### src/rtl/trng_postproc.sv
// trng_postproc: von Neumann corrector, word packer and valid/ready output for the TRNG.
// Define TRNG_HEALTH_EN to build the repetition-count health test that blocks output.
module trng_postproc #(
  parameter int unsigned WIDTH     = 8,
  parameter int unsigned REP_LIMIT = 32
) (
  input  logic             clk,
  input  logic             rst_n,
  input  logic             raw_bit,
  input  logic             en,
  output logic [WIDTH-1:0] data,
  output logic             valid,
  input  logic             ready,
  output logic             health_fail
);

  localparam int unsigned SH_W  = WIDTH - 1;
  localparam int unsigned CNT_W = (WIDTH > 2) ? $clog2(WIDTH) : 1;
  localparam logic [CNT_W-1:0] CNT_LAST = CNT_W'(WIDTH - 1);

  if (WIDTH < 2 || REP_LIMIT < 2) begin : g_param_check
    $error("trng_postproc: WIDTH and REP_LIMIT must both be at least 2");
  end

  typedef enum logic {FIRST, SECOND} pair_state_e;

  pair_state_e      pstate;
  logic             a_bit;
  logic [SH_W-1:0]  shift;
  logic [CNT_W-1:0] count;
  logic             emit_c;
  logic             word_done_c;
  logic             free_c;
  logic             block_c;
  logic             load_c;

  // Corrected bit is the stored first sample of an unequal pair.
  always_comb begin
    emit_c      = en && (pstate == SECOND) && (a_bit != raw_bit);
    word_done_c = emit_c && (count == CNT_LAST);
    free_c      = !valid || ready;
    load_c      = word_done_c && free_c && !block_c;
  end

  always_ff @(posedge clk or negedge rst_n) begin
    if (!rst_n) begin
      pstate <= FIRST;
      a_bit  <= 1'b0;
      shift  <= '0;
      count  <= '0;
      data   <= '0;
      valid  <= 1'b0;
    end else begin
      if (!en) begin
        pstate <= FIRST;
      end else if (pstate == FIRST) begin
        a_bit  <= raw_bit;
        pstate <= SECOND;
      end else begin
        pstate <= FIRST;
      end

      if (emit_c && !word_done_c) begin
        shift <= SH_W'({shift, a_bit});
        count <= count + CNT_W'(1);
      end

      // A completed word that cannot be delivered is dropped and count parks at the last slot.
      if (load_c) begin
        data  <= {shift, a_bit};
        valid <= 1'b1;
        count <= '0;
      end else if (block_c || ready) begin
        valid <= 1'b0;
      end
    end
  end

`ifdef TRNG_HEALTH_EN
  localparam int unsigned RUN_W = $clog2(REP_LIMIT + 1);
  localparam logic [RUN_W-1:0] RUN_LIMIT = RUN_W'(REP_LIMIT);

  logic [RUN_W-1:0] run;
  logic [RUN_W-1:0] run_next_c;
  logic             last_bit;

  // Run length of identical enabled samples, saturating at the trip point.
  always_comb begin
    run_next_c = run;
    if (run == '0 || raw_bit != last_bit) begin
      run_next_c = RUN_W'(1);
    end else if (run != RUN_LIMIT) begin
      run_next_c = run + RUN_W'(1);
    end
  end

  always_ff @(posedge clk or negedge rst_n) begin
    if (!rst_n) begin
      run         <= '0;
      last_bit    <= 1'b0;
      health_fail <= 1'b0;
    end else if (en) begin
      run      <= run_next_c;
      last_bit <= raw_bit;
      if (run_next_c == RUN_LIMIT) begin
        health_fail <= 1'b1;
      end
    end
  end

  assign block_c = health_fail;
`else
  assign health_fail = 1'b0;
  assign block_c     = 1'b0;
`endif

endmodule

### config.mk
export PLATFORM = ihp-sg13g2
export DESIGN_NAME = trng_postproc
export DESIGN_NICKNAME = d
export VERILOG_FILES = /design/src/rtl/trng_postproc.sv
export SDC_FILE = /design/constraint.sdc
export NUM_CORES = 1
export LEC_CHECK = 0
export ABC_AREA = 1
export BUFFER_PORTS_ARGS = -buffer_cell sg13g2_buf_4
export CORE_MARGIN = 25
export CORE_UTILIZATION = 42
export DETAILED_ROUTE_END_ITERATION = 12
export GPL_ROUTABILITY_DRIVEN = 0
export PLACE_DENSITY = 0.66
export REMOVE_ABC_BUFFERS = 1
export SYNTH_ARGS = -nofsm -noshare
export SYNTH_HDL_FRONTEND = slang
export SYNTH_SLANG_ARGS = --single-unit
### constraint.sdc
create_clock -name clk -period 0.9 [get_ports clk]
set_input_delay 0.225 -clock clk [delete_from_list [all_inputs] [get_ports clk]]
set_output_delay 0.225 -clock clk [all_outputs]
set_load 0.02 [all_outputs]
### Word level (Yosys, flattened, before mapping)

Index checks and enable logic that the tools add are counted.

| word-level totals | value |
|---|---|
| register bits after elaboration | 21 |
| bits in latches | 0 |
| bits in writable memories | 0 |
| ROM bits | 0 |
| word-level logic and storage cells | 27 |
| memories | 0 |

| cells by class | value |
|---|---|
| add/subtract/negate cells | 1 |
| $mul | 0 |
| divide/modulo/power cells | 0 |
| magnitude comparators | 0 |
| equal/unequal tests | 2 |
| shift operators | 0 |
| multiplexer cells | 6 |
| bitwise operators | 1 |
| reduce and logical (&&, ||, !) cells | 11 |

Operator list:

| cell | number |
|---|---|
| $mux 3 | 2 |
| $logic_and 1x1->1 | 5 |
| $mux 1 | 4 |
| $reduce_bool 2->1 | 2 |
| $add 3x1->3 const B | 1 |
| $eq 3x3->1 const B | 1 |
| $logic_not 1->1 | 2 |
| $reduce_and 2->1 | 1 |
| $logic_or 1x1->1 | 1 |
| $ne 1x1->1 | 1 |
| $not 1->1 | 1 |

### Longest topological paths before layout

Gate-level depths: netlist of run 1.

| logic depth | value |
|---|---|
| depth after elaboration | 7 |
| depth in mapped cells | 9 |
| depth with buffers taken out | 7 |

### Worst setup path after synthesis of run 1

OpenSTA, ideal clock, no wires.

| timing | value |
|---|---|
| path kind | register to register |
| from | reg a_bit |
| to | reg shift[2] |
| setup time | 126 ps |
| data arrival time | 701 ps |
| setup slack | 73 ps |
| stages on the path, launching flop included | 7 |
| buffers on the path | 1 |
| clock period less this slack | 827 ps |
| cell sequence | dfrbpq_1 > xor2_1 > nand2b_1 > nor2_2 > buf_8 > nand2_1 > o21ai_1 |

| on the way | value |
|---|---|
| cells in the longest elaborated chain, start to end | 5 |

RTL lines:

| what | line | source |
|---|---|---|
| start: declaration | 28 | `logic a_bit;` |
| start signal: assignment | 57 | `a_bit <= raw_bit;` |
| $ne 1x1->1 * | 39 | `emit_c = en && (pstate == SECOND) && (a_bit != raw_bit);` |
| $logic_and 1x1->1 * | 39 |  |
| $logic_and 1x1->1 | 40 | `word_done_c = emit_c && (count == CNT_LAST);` |
| $logic_not 1->1 | 63 | `if (emit_c && !word_done_c) begin` |
| $logic_and 1x1->1 * | 63 |  |
| end signal: assignment | 64 | `shift <= SH_W'({shift, a_bit});` |
| end: declaration | 29 | `logic [SH_W-1:0] shift;` |

Every way passes the cells marked *; elsewhere a longest branch is shown, timed or not.
A chain may end at the register's enable or synchronous reset.

### Worst setup path after layout of run 1

| timing | value |
|---|---|
| from | reg count[1] |
| to | reg count[2] |

| on the way | value |
|---|---|
| cells in the longest elaborated chain, start to end | 5 |

RTL lines:

| what | line | source |
|---|---|---|
| start: declaration | 30 | `logic [CNT_W-1:0] count;` |
| start signal: assignment | 65 | `count <= count + CNT_W'(1);` |
| parallel branches: the longest is 5 deep, another holds $add 3x1->3 | - |  |

Several ways; the timed one is not identified. The select of a mux whose other input is x is not followed.

==> results of run 1 <==
## worst min-delay path by stage
stage and end:
2_1_floorplan pstate, 3_3_place_gp pstate, 3_5_place_dp pstate, 4_1_cts pstate, 5_1_grt pstate, 6_report pstate
## critical path: cells and delay by family, from the launching register on
family	cells	cell delay, ns
buffers and inverters	4	0.24
flip-flops	1	0.22
AND/OR/NAND/NOR	4	0.30
## cell families (layout without fill, tap and decap cells)
| family | after synthesis | after routing |
|---|---|---|
| muxes | 1 | 1 |
| and+or+nand+nor | 49 | 49 |
| other | 1 | 1 |
| DFF | 21 | 21 |
| xor gates and xnor gates | 3 | 3 |
| AOI/OAI and AO/OA | 10 | 10 |
| buffers and inverters | 15 | 51 |
## cell type report
| type | instances | area share |
|---|---|---|
| Clock buffer | 5 | 0.02142 |
| Clock inverter | 3 | 0.007712 |
| Inverter | 11 | 0.03171 |
| Multi-Input combinational cell | 63 | 0.2785 |
| Sequential cell | 21 | 0.4876 |
| Tie cell | 1 | 0.003428 |
| Timing Repair Buffer | 32 | 0.1697 |
## registers in the layout, summed over array words and instances (netlist names)
| register | cells |
|---|---|
| pstate | 1 |
| a_bit | 1 |
| count | 3 |
| shift | 7 |
| data | 8 |
| valid | 1 |
## placed cells by master (no fill, tap or decap), types with 2 or more instances in the layout
cell type,n
nand2_1,24
dfrbpq_1,19
buf_4,14
inv_1,12
buf_1,12
buf_2,10
nand2_2,9
nand3_1,9
o21ai_1,8
nor2b_1,2
xor2_1,2
nor2_2,2
dfrbpq_2,2
## routing by layer
layer,vias to the layer above,track usage
Metal1,396,-
Metal2,286,0.07733
Metal3,8,0.04376
Metal4,0,0
Metal5,-,0
## report_power, final
part / switching, W / internal (W)
logic: 0.000205 / 0.000207
clock network: 0.000195 / 0.000121
registers: 0.000120 / 0.00162
## timing repair
action                                 in CTS  in global routing
pin swaps                                   1                  7
gates resized for setup                     1                 12
endpoints found under the hold margin       0                  0
setup buffers                               2                  2
setup endpoints to repair                   8                 19
## metrics by stage
step	worst slack [ns]	power (W)	instance area (sq um)	hold WS [ns]	TNS, ns
6_report	0.03949	0.002470	2117	0.2048	0
2_1_floorplan	-0.01544	0.001970	1658	0.2564	-0.05438
3_5_place_dp	-0.09719	0.002162	1985	0.2693	-0.8039
4_1_cts	0.01095	0.002465	2065	0.1986	0
3_3_place_gp	-0.05987	0.002140	1985	0.2666	-0.4817
5_1_grt	-0.04586	0.002584	2117	0.1898	-0.5159
==> impl_metrics.yaml, run 1 <==
routing:
  ant_nets: 0
  drtIter0Drc: 21
  wirelength_microns: 2585
  wl_metal4_microns: 18
  viasPerCell: 5.074
  drt-metal2-wl_microns: 1508
  highest_layer: "Metal4"
  dr_total_vias: 690
  route.metal3.wl_microns: 1058
  drc: 0
  drt_pass1_iterations: 4
  routedWlPerCell_microns: 19.01
power:
  powerDensity_nw_per_um2: 1167
  power_leakage_nw: 118.8
  vdd_drop_max_mv: 11.21
synth:
  synth_seq_cells: 21
  postSynthCellCount: 100
  synth_compound_gate_area_share: 0.05252
  synthTopCellsByArea: "dfrbpq_1 (60%), nand2_1 (13%), nand3_1 (4.7%)"
  ys_seq_area_frac: 0.5956
  ys_warn_count: 1
  synth_area_sq_um: 1727
  synth_top_area_share: 0.5956
  syn-mean-instance-area_sq_um: 17.27
  netlist_top_cells_count: "nand2_1 (30), dfrbpq_1 (21), inv_1 (9), nand3_1 (9), o21ai_1 (8)"
  synth.most_common_cell: "nand2_1"
  synth_xor_area_frac: 0.02521
  synth_area_leader_cell: "dfrbpq_1"
  synthSimpleGateAreaFrac: 0.2332
  ys.flop_type: "dfrbpq_1"
  synth.distinct_cells: 21
  muxShareOfSynthArea: 0.01050
  synth_comb_area_leader: "simple AND/OR/NAND/NOR gates"
critical_path:
  arrival_ns: 0.95
  worst_path_largest_cell_delay_ns: 0.22
  r2r_start: "count[1]"
  crit_required_ns: 0.99
  slowest_stage: "dfrbpq_2"
  r2r_end: "count[2]"
  cp-start-kind: "flip-flop"
  critPathMaxFanout: 4
  cp-end-kind: "flip-flop"
  crit_start: "count[1]"
  reg2reg_slack_ns: 0.04
  path_class: "reg2reg"
  endpoint: "count[2]"
  reg2reg_depth: 8
  path_cells: "nand2_2 -> inv_2 -> nand2_2 -> inv_4 -> nand3_1 -> buf_1 -> buf_1 -> nor2b_1"
die:
  start_util: 0.4508
  row_count: 16
  chipWidth_microns: 114.1
  core_sq_um: 3832
  die_area_sq_um: 13030
  n_tap_cell: 0
  ioPinCount: 15
  die_h_microns: 114.1
sta:
  setup_violations: 0
  min_period_ns: 0.8605
  drv_fanout: 0
  hold_violations: 0
  rsz0062_at_grt: "true"
  worst_pin_slew_ns: 0.1319
  slew_viol_final: 0
  relSlewSlack: 0.9474
  period_share: 0.9561
  skew_ns: 0.007299
  max_freq_mhz: 1162
place:
  hpwl_microns: 1983
  placed_cells: 124
  io_buffers: 13
cts:
  cts_tree: "done"
  clk_latency_ns: 0.19
  ctsLongestPathBuffers: 2
  clock_sinks: 21
  cts_root_buffer: "buf_2"
  cts_hold_buf: 0
  htree_levels: 2
  clk_pin_slew_ns: 0.07
  numCtsBuffers: 5
layout:
  final_nets: 140
  fin_cells: 136
  n_fill_cell: 213
  drive_gt1_frac: 0.3162
  regArea_sq_um: 1032
  area_delta_synth_final_pct: 22.58
  finalCoreUtilization: 0.5526
  multi_input_area_sq_um: 589.7
  diodes: 0
global_route:
  gr-total-overflow: 0
  track_usage: 0.02929
  antenna_found_initial: 0
  grt_pass1_wl_microns: 4075
  grt_pass1_vias: 725
  grt_max_degree: 9
hold_path:
  min_path_type: "in2reg"
  min_path_cells: 2
  hp-start: "en"
run:
  cap_violations: 0
outcome:
  outcome: "finished, final reports clean"
(Power assumes the default switching activity.)
==> run 2, diff against run 1 <==
--- a/config.mk
+++ b/config.mk
@@ -6,12 +6,11 @@
 export NUM_CORES = 1
 export LEC_CHECK = 0
 export ABC_AREA = 1
-export BUFFER_PORTS_ARGS = -buffer_cell sg13g2_buf_4
 export CORE_MARGIN = 25
 export CORE_UTILIZATION = 42
 export DETAILED_ROUTE_END_ITERATION = 12
+export DONT_BUFFER_PORTS = 1
 export GPL_ROUTABILITY_DRIVEN = 0
-export PLACE_DENSITY = 0.66
 export REMOVE_ABC_BUFFERS = 1
 export SYNTH_ARGS = -nofsm -noshare
 export SYNTH_HDL_FRONTEND = slang
==> constraint.sdc (replaced) <==
create_clock -name clk -period 0.9 [get_ports clk]
set_input_delay 0.135 -clock clk [delete_from_list [all_inputs] [get_ports clk]]
set_output_delay 0.135 -clock clk [all_outputs]
set_load 0.02 [all_outputs]
==> run 2 against run 1 <==
  * Routed wire length down 5.6%
  * Power decreased by 2.2%
  * Via count fell by 5.4%
==> impl_metrics.yaml, run 2 (synthesis results as in run 1) <==
cts:
  clk_latency_ns: 0.19
  numCtsBuffers: 5
  cts_root_buffer: "buf_2"
  clk_pin_slew_ns: 0.06
  cts_tree: "done"
  clock_sinks: 21
  htree_levels: 2
  ctsLongestPathBuffers: 2
layout:
  layout_commonest_cell: "nand2_1"
  drive_gt1_frac: 0.2500
  top_register: "data"
  diodes: 0
  area_delta_synth_final_pct: 11.13
  finalCoreUtilization: 0.5009
  largest_reg_flops: 8
  final_nets: 124
  top_regs: "data (8), shift (7), count (3)"
  final_cell_mix: "nand2_1 (22), dfrbpq_1 (18), inv_1 (12)"
hold_path:
  min_path_type: "in2async"
sta:
  period_share: 0.9605
  max_freq_mhz: 1157
  hold_violations: 0
  min_period_ns: 0.8644
  setup_slack_ns: 0.03558
  worst_pin_slew_ns: 0.1289
  skew_ns: 0.004520
  rsz0062_at_grt: "true"
  drv_fanout: 0
  tns_ns: 0
  relSlewSlack: 0.9486
  hold-worst-slack_ns: 0.03465
  setup_violations: 0
  slew_viol_final: 0
die:
  start_util: 0.4508
  row_count: 16
  chipWidth_microns: 114.1
  core_sq_um: 3832
  ioPinCount: 15
  n_tap_cell: 0
  die_area_sq_um: 13030
  die_h_microns: 114.1
routing:
  viasPerCell: 5.442
  dr_total_vias: 653
  drt_pass1_iterations: 4
  routedWlPerCell_microns: 20.33
  drtIter0Drc: 48
  ant_nets: 0
  wirelength_microns: 2440
  drc: 0
critical_path:
  crit_buf_inv: 2
  critPathMaxFanout: 8
  crit_required_ns: 0.98
  cp-end-kind: "flip-flop"
  cp-start-kind: "flip-flop"
  path_class: "reg2reg"
  path_cells: "xnor2_1 -> buf_1 -> nor3_2 -> buf_8 -> nand3_1 -> nand2_1"
  arrival_ns: 0.94
  cp_top_family: "simple AND/OR/NAND/NOR gates"
  slowest_stage: "dfrbpq_2"
  worst_path_largest_cell_delay_ns: 0.21
global_route:
  grt_max_degree: 22
  grt_pass1_wl_microns: 3751
  antenna_found_initial: 0
  gr-total-overflow: 0
  grt_pass1_vias: 631
  track_usage: 0.02807
outcome:
  outcome: "finished, final reports clean"
run:
  cap_violations: 0
power:
  vdd_drop_max_mv: 6.845
  powerDensity_nw_per_um2: 1258
  power_leakage_nw: 128.1
place:
  hpwl_microns: 1783
  io_buffers: 0
  pre_cts_ws_ns: 0.009693
[run 2: report_power, final]
part | total (W) | switching [W] | internal (W)
sequential | 0.00178 | 0.000154 | 0.00163
clock | 0.000312 | 0.000191 | 0.000121
combinational | 0.000321 | 0.000162 | 0.000159
total | 0.00242 | 0.000508 | 0.00191
[run 2: layout make-up]
class / count / area, sq um
repair buffers: 16 / 161.5
multi-input cells: 63 / 587.9
fillers: 220 / 1912
clock inverters: 3 / 16.33
flip-flops and latches: 21 / 1034
inverters: 11 / 67.13
tie cells: 1 / 7.258
clock buffers: 5 / 45.36
[run 2: worst paths after layout]
check                       start  endpoint  slack [ns]  cells after the start
max                         a_bit   data[0]        0.04                      6
min                         rst_n    pstate        0.03                      0
max reg2reg                 a_bit   data[0]        0.04                      6
min reg2reg                pstate    pstate        0.29                      1
max in group asynchronous   rst_n   data[6]        0.84                      0
min in group clk               en    pstate        0.05                      1
[run 2: per-layer routing]
layer	GRT usage	up-vias	wire, microns
Metal1	-	362	-
Metal2	0.07210	289	1348
Metal3	0.04348	2	1073
Metal4	0	0	18
Metal5	0	-	0
[run 2: stage by stage]
| stage | total power (W) | cells | instance area [sq um] |
|---|---|---|---|
| floorplan | 0.001970 | 96 | 1658 |
| global placement | 0.002049 | 106 | 1735 |
| detailed placement | 0.002070 | 106 | 1735 |
| CTS | 0.002374 | 114 | 1798 |
| global route | 0.002541 | 120 | 1920 |
| finish | 0.002415 | 120 | 1920 |
[run 2: worst register-to-register path: stages, from the launching register on]
cell and delay [ns]:
dfrbpq_2 0.21, xnor2_1 0.10, buf_1 0.09, nor3_2 0.12, buf_8 0.11, nand3_1 0.07
nand2_1 0.05
[run 2: repair_timing]
item,4_1_cts,5_1_grt
hold buffers,0,0
setup buffers,0,6
pin swaps,0,5
gates resized for setup,1,17
setup endpoints to repair,4,17
endpoints found under the hold margin,0,0
==> run 3, diff against run 2 <==
==> constraint.sdc (replaced) <==
create_clock -name clk -period 0.9 [get_ports clk]
set_input_delay 0.135 -clock clk [delete_from_list [all_inputs] [get_ports clk]]
set_output_delay 0.135 -clock clk [all_outputs]
set_load 0.005 [all_outputs]
==> run 3 against run 2 <==
  * Cell count fell by 3.3%
  * Via count down 1.4%
  * Clock power grew 2%
  * Utilization is 0.095 points higher
  * Sequential power barely moved
  * Worst setup slack worse by 0.017 ns
  * Fmax fell by 2.0%
  * Critical endpoint is now shift[3]
  * Highest routed layer unchanged
==> impl_metrics.yaml, run 3 (synthesis results as in run 1) <==
global_route:
  antenna_found_initial: 0
  track_usage: 0.02913
  grt_max_degree: 22
  grt_pass1_vias: 697
  gr-total-overflow: 0
  grt_pass1_wl_microns: 3952
cts:
  clk_latency_ns: 0.19
  cts_root_buffer: "buf_2"
  cts_tree: "done"
  clk_pin_slew_ns: 0.06
  htree_levels: 2
  numCtsBuffers: 5
  clock_sinks: 21
  ctsLongestPathBuffers: 2
sta:
  slew_viol_final: 0
  tns_ns: 0
  relSlewSlack: 0.9430
  max_freq_mhz: 1134
  worst_pin_slew_ns: 0.1429
  hold-worst-slack_ns: 0.03207
  drv_fanout: 0
  setup_slack_ns: 0.01811
  skew_ns: 0.004511
  hold_violations: 0
  period_share: 0.9799
  min_period_ns: 0.8819
  rsz0062_at_grt: "true"
  setup_violations: 0
layout:
  final_nets: 120
  top_register: "data"
  design_area_sq_um: 1923
  area_delta_synth_final_pct: 11.34
  regArea_sq_um: 1034
  n_fill_cell: 218
  finalCoreUtilization: 0.5019
  top_regs: "data (8), shift (7), count (3)"
  diodes: 0
  drive_gt1_frac: 0.3017
  final_cell_mix: "nand2_1 (18), dfrbpq_1 (18), nand2_2 (15)"
  largest_reg_flops: 8
  multi_input_area_sq_um: 606.0
power:
  internal_power_w: 0.001901
  powerDensity_nw_per_um2: 1244
  vdd_drop_max_mv: 8.268
  seqPwrFrac: 0.735
  combPwrFrac: 0.132
  p_sw_frac: 0.2056
  power_leakage_nw: 129.4
  clock_power_share: 0.133
  switchingPower_w: 0.0004919
die:
  start_util: 0.4508
  die_h_microns: 114.1
  chipWidth_microns: 114.1
  ioPinCount: 15
  row_count: 16
  core_sq_um: 3832
  die_area_sq_um: 13030
  n_tap_cell: 0
place:
  hpwl_microns: 1816
  pre_cts_ws_ns: 0.01233
  io_buffers: 0
  placed_area_sq_um: 1727
routing:
  drt-metal2-wl_microns: 1449
  viasPerCell: 5.552
  drc: 0
  routedWlPerCell_microns: 21.91
  route.metal3.wl_microns: 1079
  drt_pass1_iterations: 4
  dr_total_vias: 644
  drtIter0Drc: 37
  wirelength_microns: 2541
  ant_nets: 0
  wl_metal4_microns: 11
hold_path:
  min_path_type: "in2async"
run:
  cap_violations: 0
critical_path:
  crit_required_ns: 0.97
  cp-start-kind: "flip-flop"
  arrival_ns: 0.95
  path_cells: "xor2_1 -> nand2b_1 -> nor2_2 -> buf_8 -> nand2_2 -> o21ai_1"
  cp-end-kind: "flip-flop"
  critPathMaxFanout: 7
  cp_top_family: "simple AND/OR/NAND/NOR gates"
  crit_buf_inv: 1
  worst_path_largest_cell_delay_ns: 0.22
  slowest_stage: "dfrbpq_2"
  path_class: "reg2reg"
outcome:
  outcome: "finished, final reports clean"
run 3: area by class of cell:
type                            count  share of cell area
Sequential cell                    21              0.5377
Multi-Input combinational cell     63              0.3151
Timing Repair Buffer               12             0.07642
Inverter                           11             0.03491
Clock buffer                        5             0.02358
Clock inverter                      3            0.008491
Tie cell                            1            0.003774
run 3: timing repair:
action	4_1_cts	5_1_grt
gates resized for setup	2	22
pin swaps	0	6
gates cloned	0	0
endpoints found under the setup margin	4	15
hold buffers	0	0
setup buffers	0	3
run 3: worst paths after layout:
check                       start        to  slack (ns)  depth (start not counted)
setup reg to reg            a_bit  shift[3]        0.02                          6
max in group asynchronous   rst_n   data[6]        0.84                          0
min in group clk               en    pstate        0.04                          1
hold reg to reg            pstate    pstate        0.28                          1
hold / removal              rst_n    pstate        0.03                          0
setup / recovery            a_bit  shift[3]        0.02                          6
run 3: power groups by stage:
stage | clock network, W | logic (W) | registers, W
floorplan | 0 | 0.000206 | 0.00173
global placement | 0 | 0.000257 | 0.00176
detailed placement | 0 | 0.000273 | 0.00177
CTS | 0.000330 | 0.000278 | 0.00175
global route | 0.000367 | 0.000362 | 0.00178
finish | 0.000319 | 0.000316 | 0.00176
run 3: stage by stage:
stage | std cells | total power [W]
after floorplan | 96 | 0.001941
after global placement | 105 | 0.002020
after detailed placement | 105 | 0.002043
after CTS | 113 | 0.002354
after global routing | 116 | 0.002514
final | 116 | 0.002393
run 3: per-layer routing:
| layer | track usage | share of wire |
|---|---|---|
| Metal2 | 0.07284 | 0.57 |
| Metal5 | 0 | 0 |
| Metal4 | 0 | 0.0043 |
| Metal3 | 0.04660 | 0.42 |
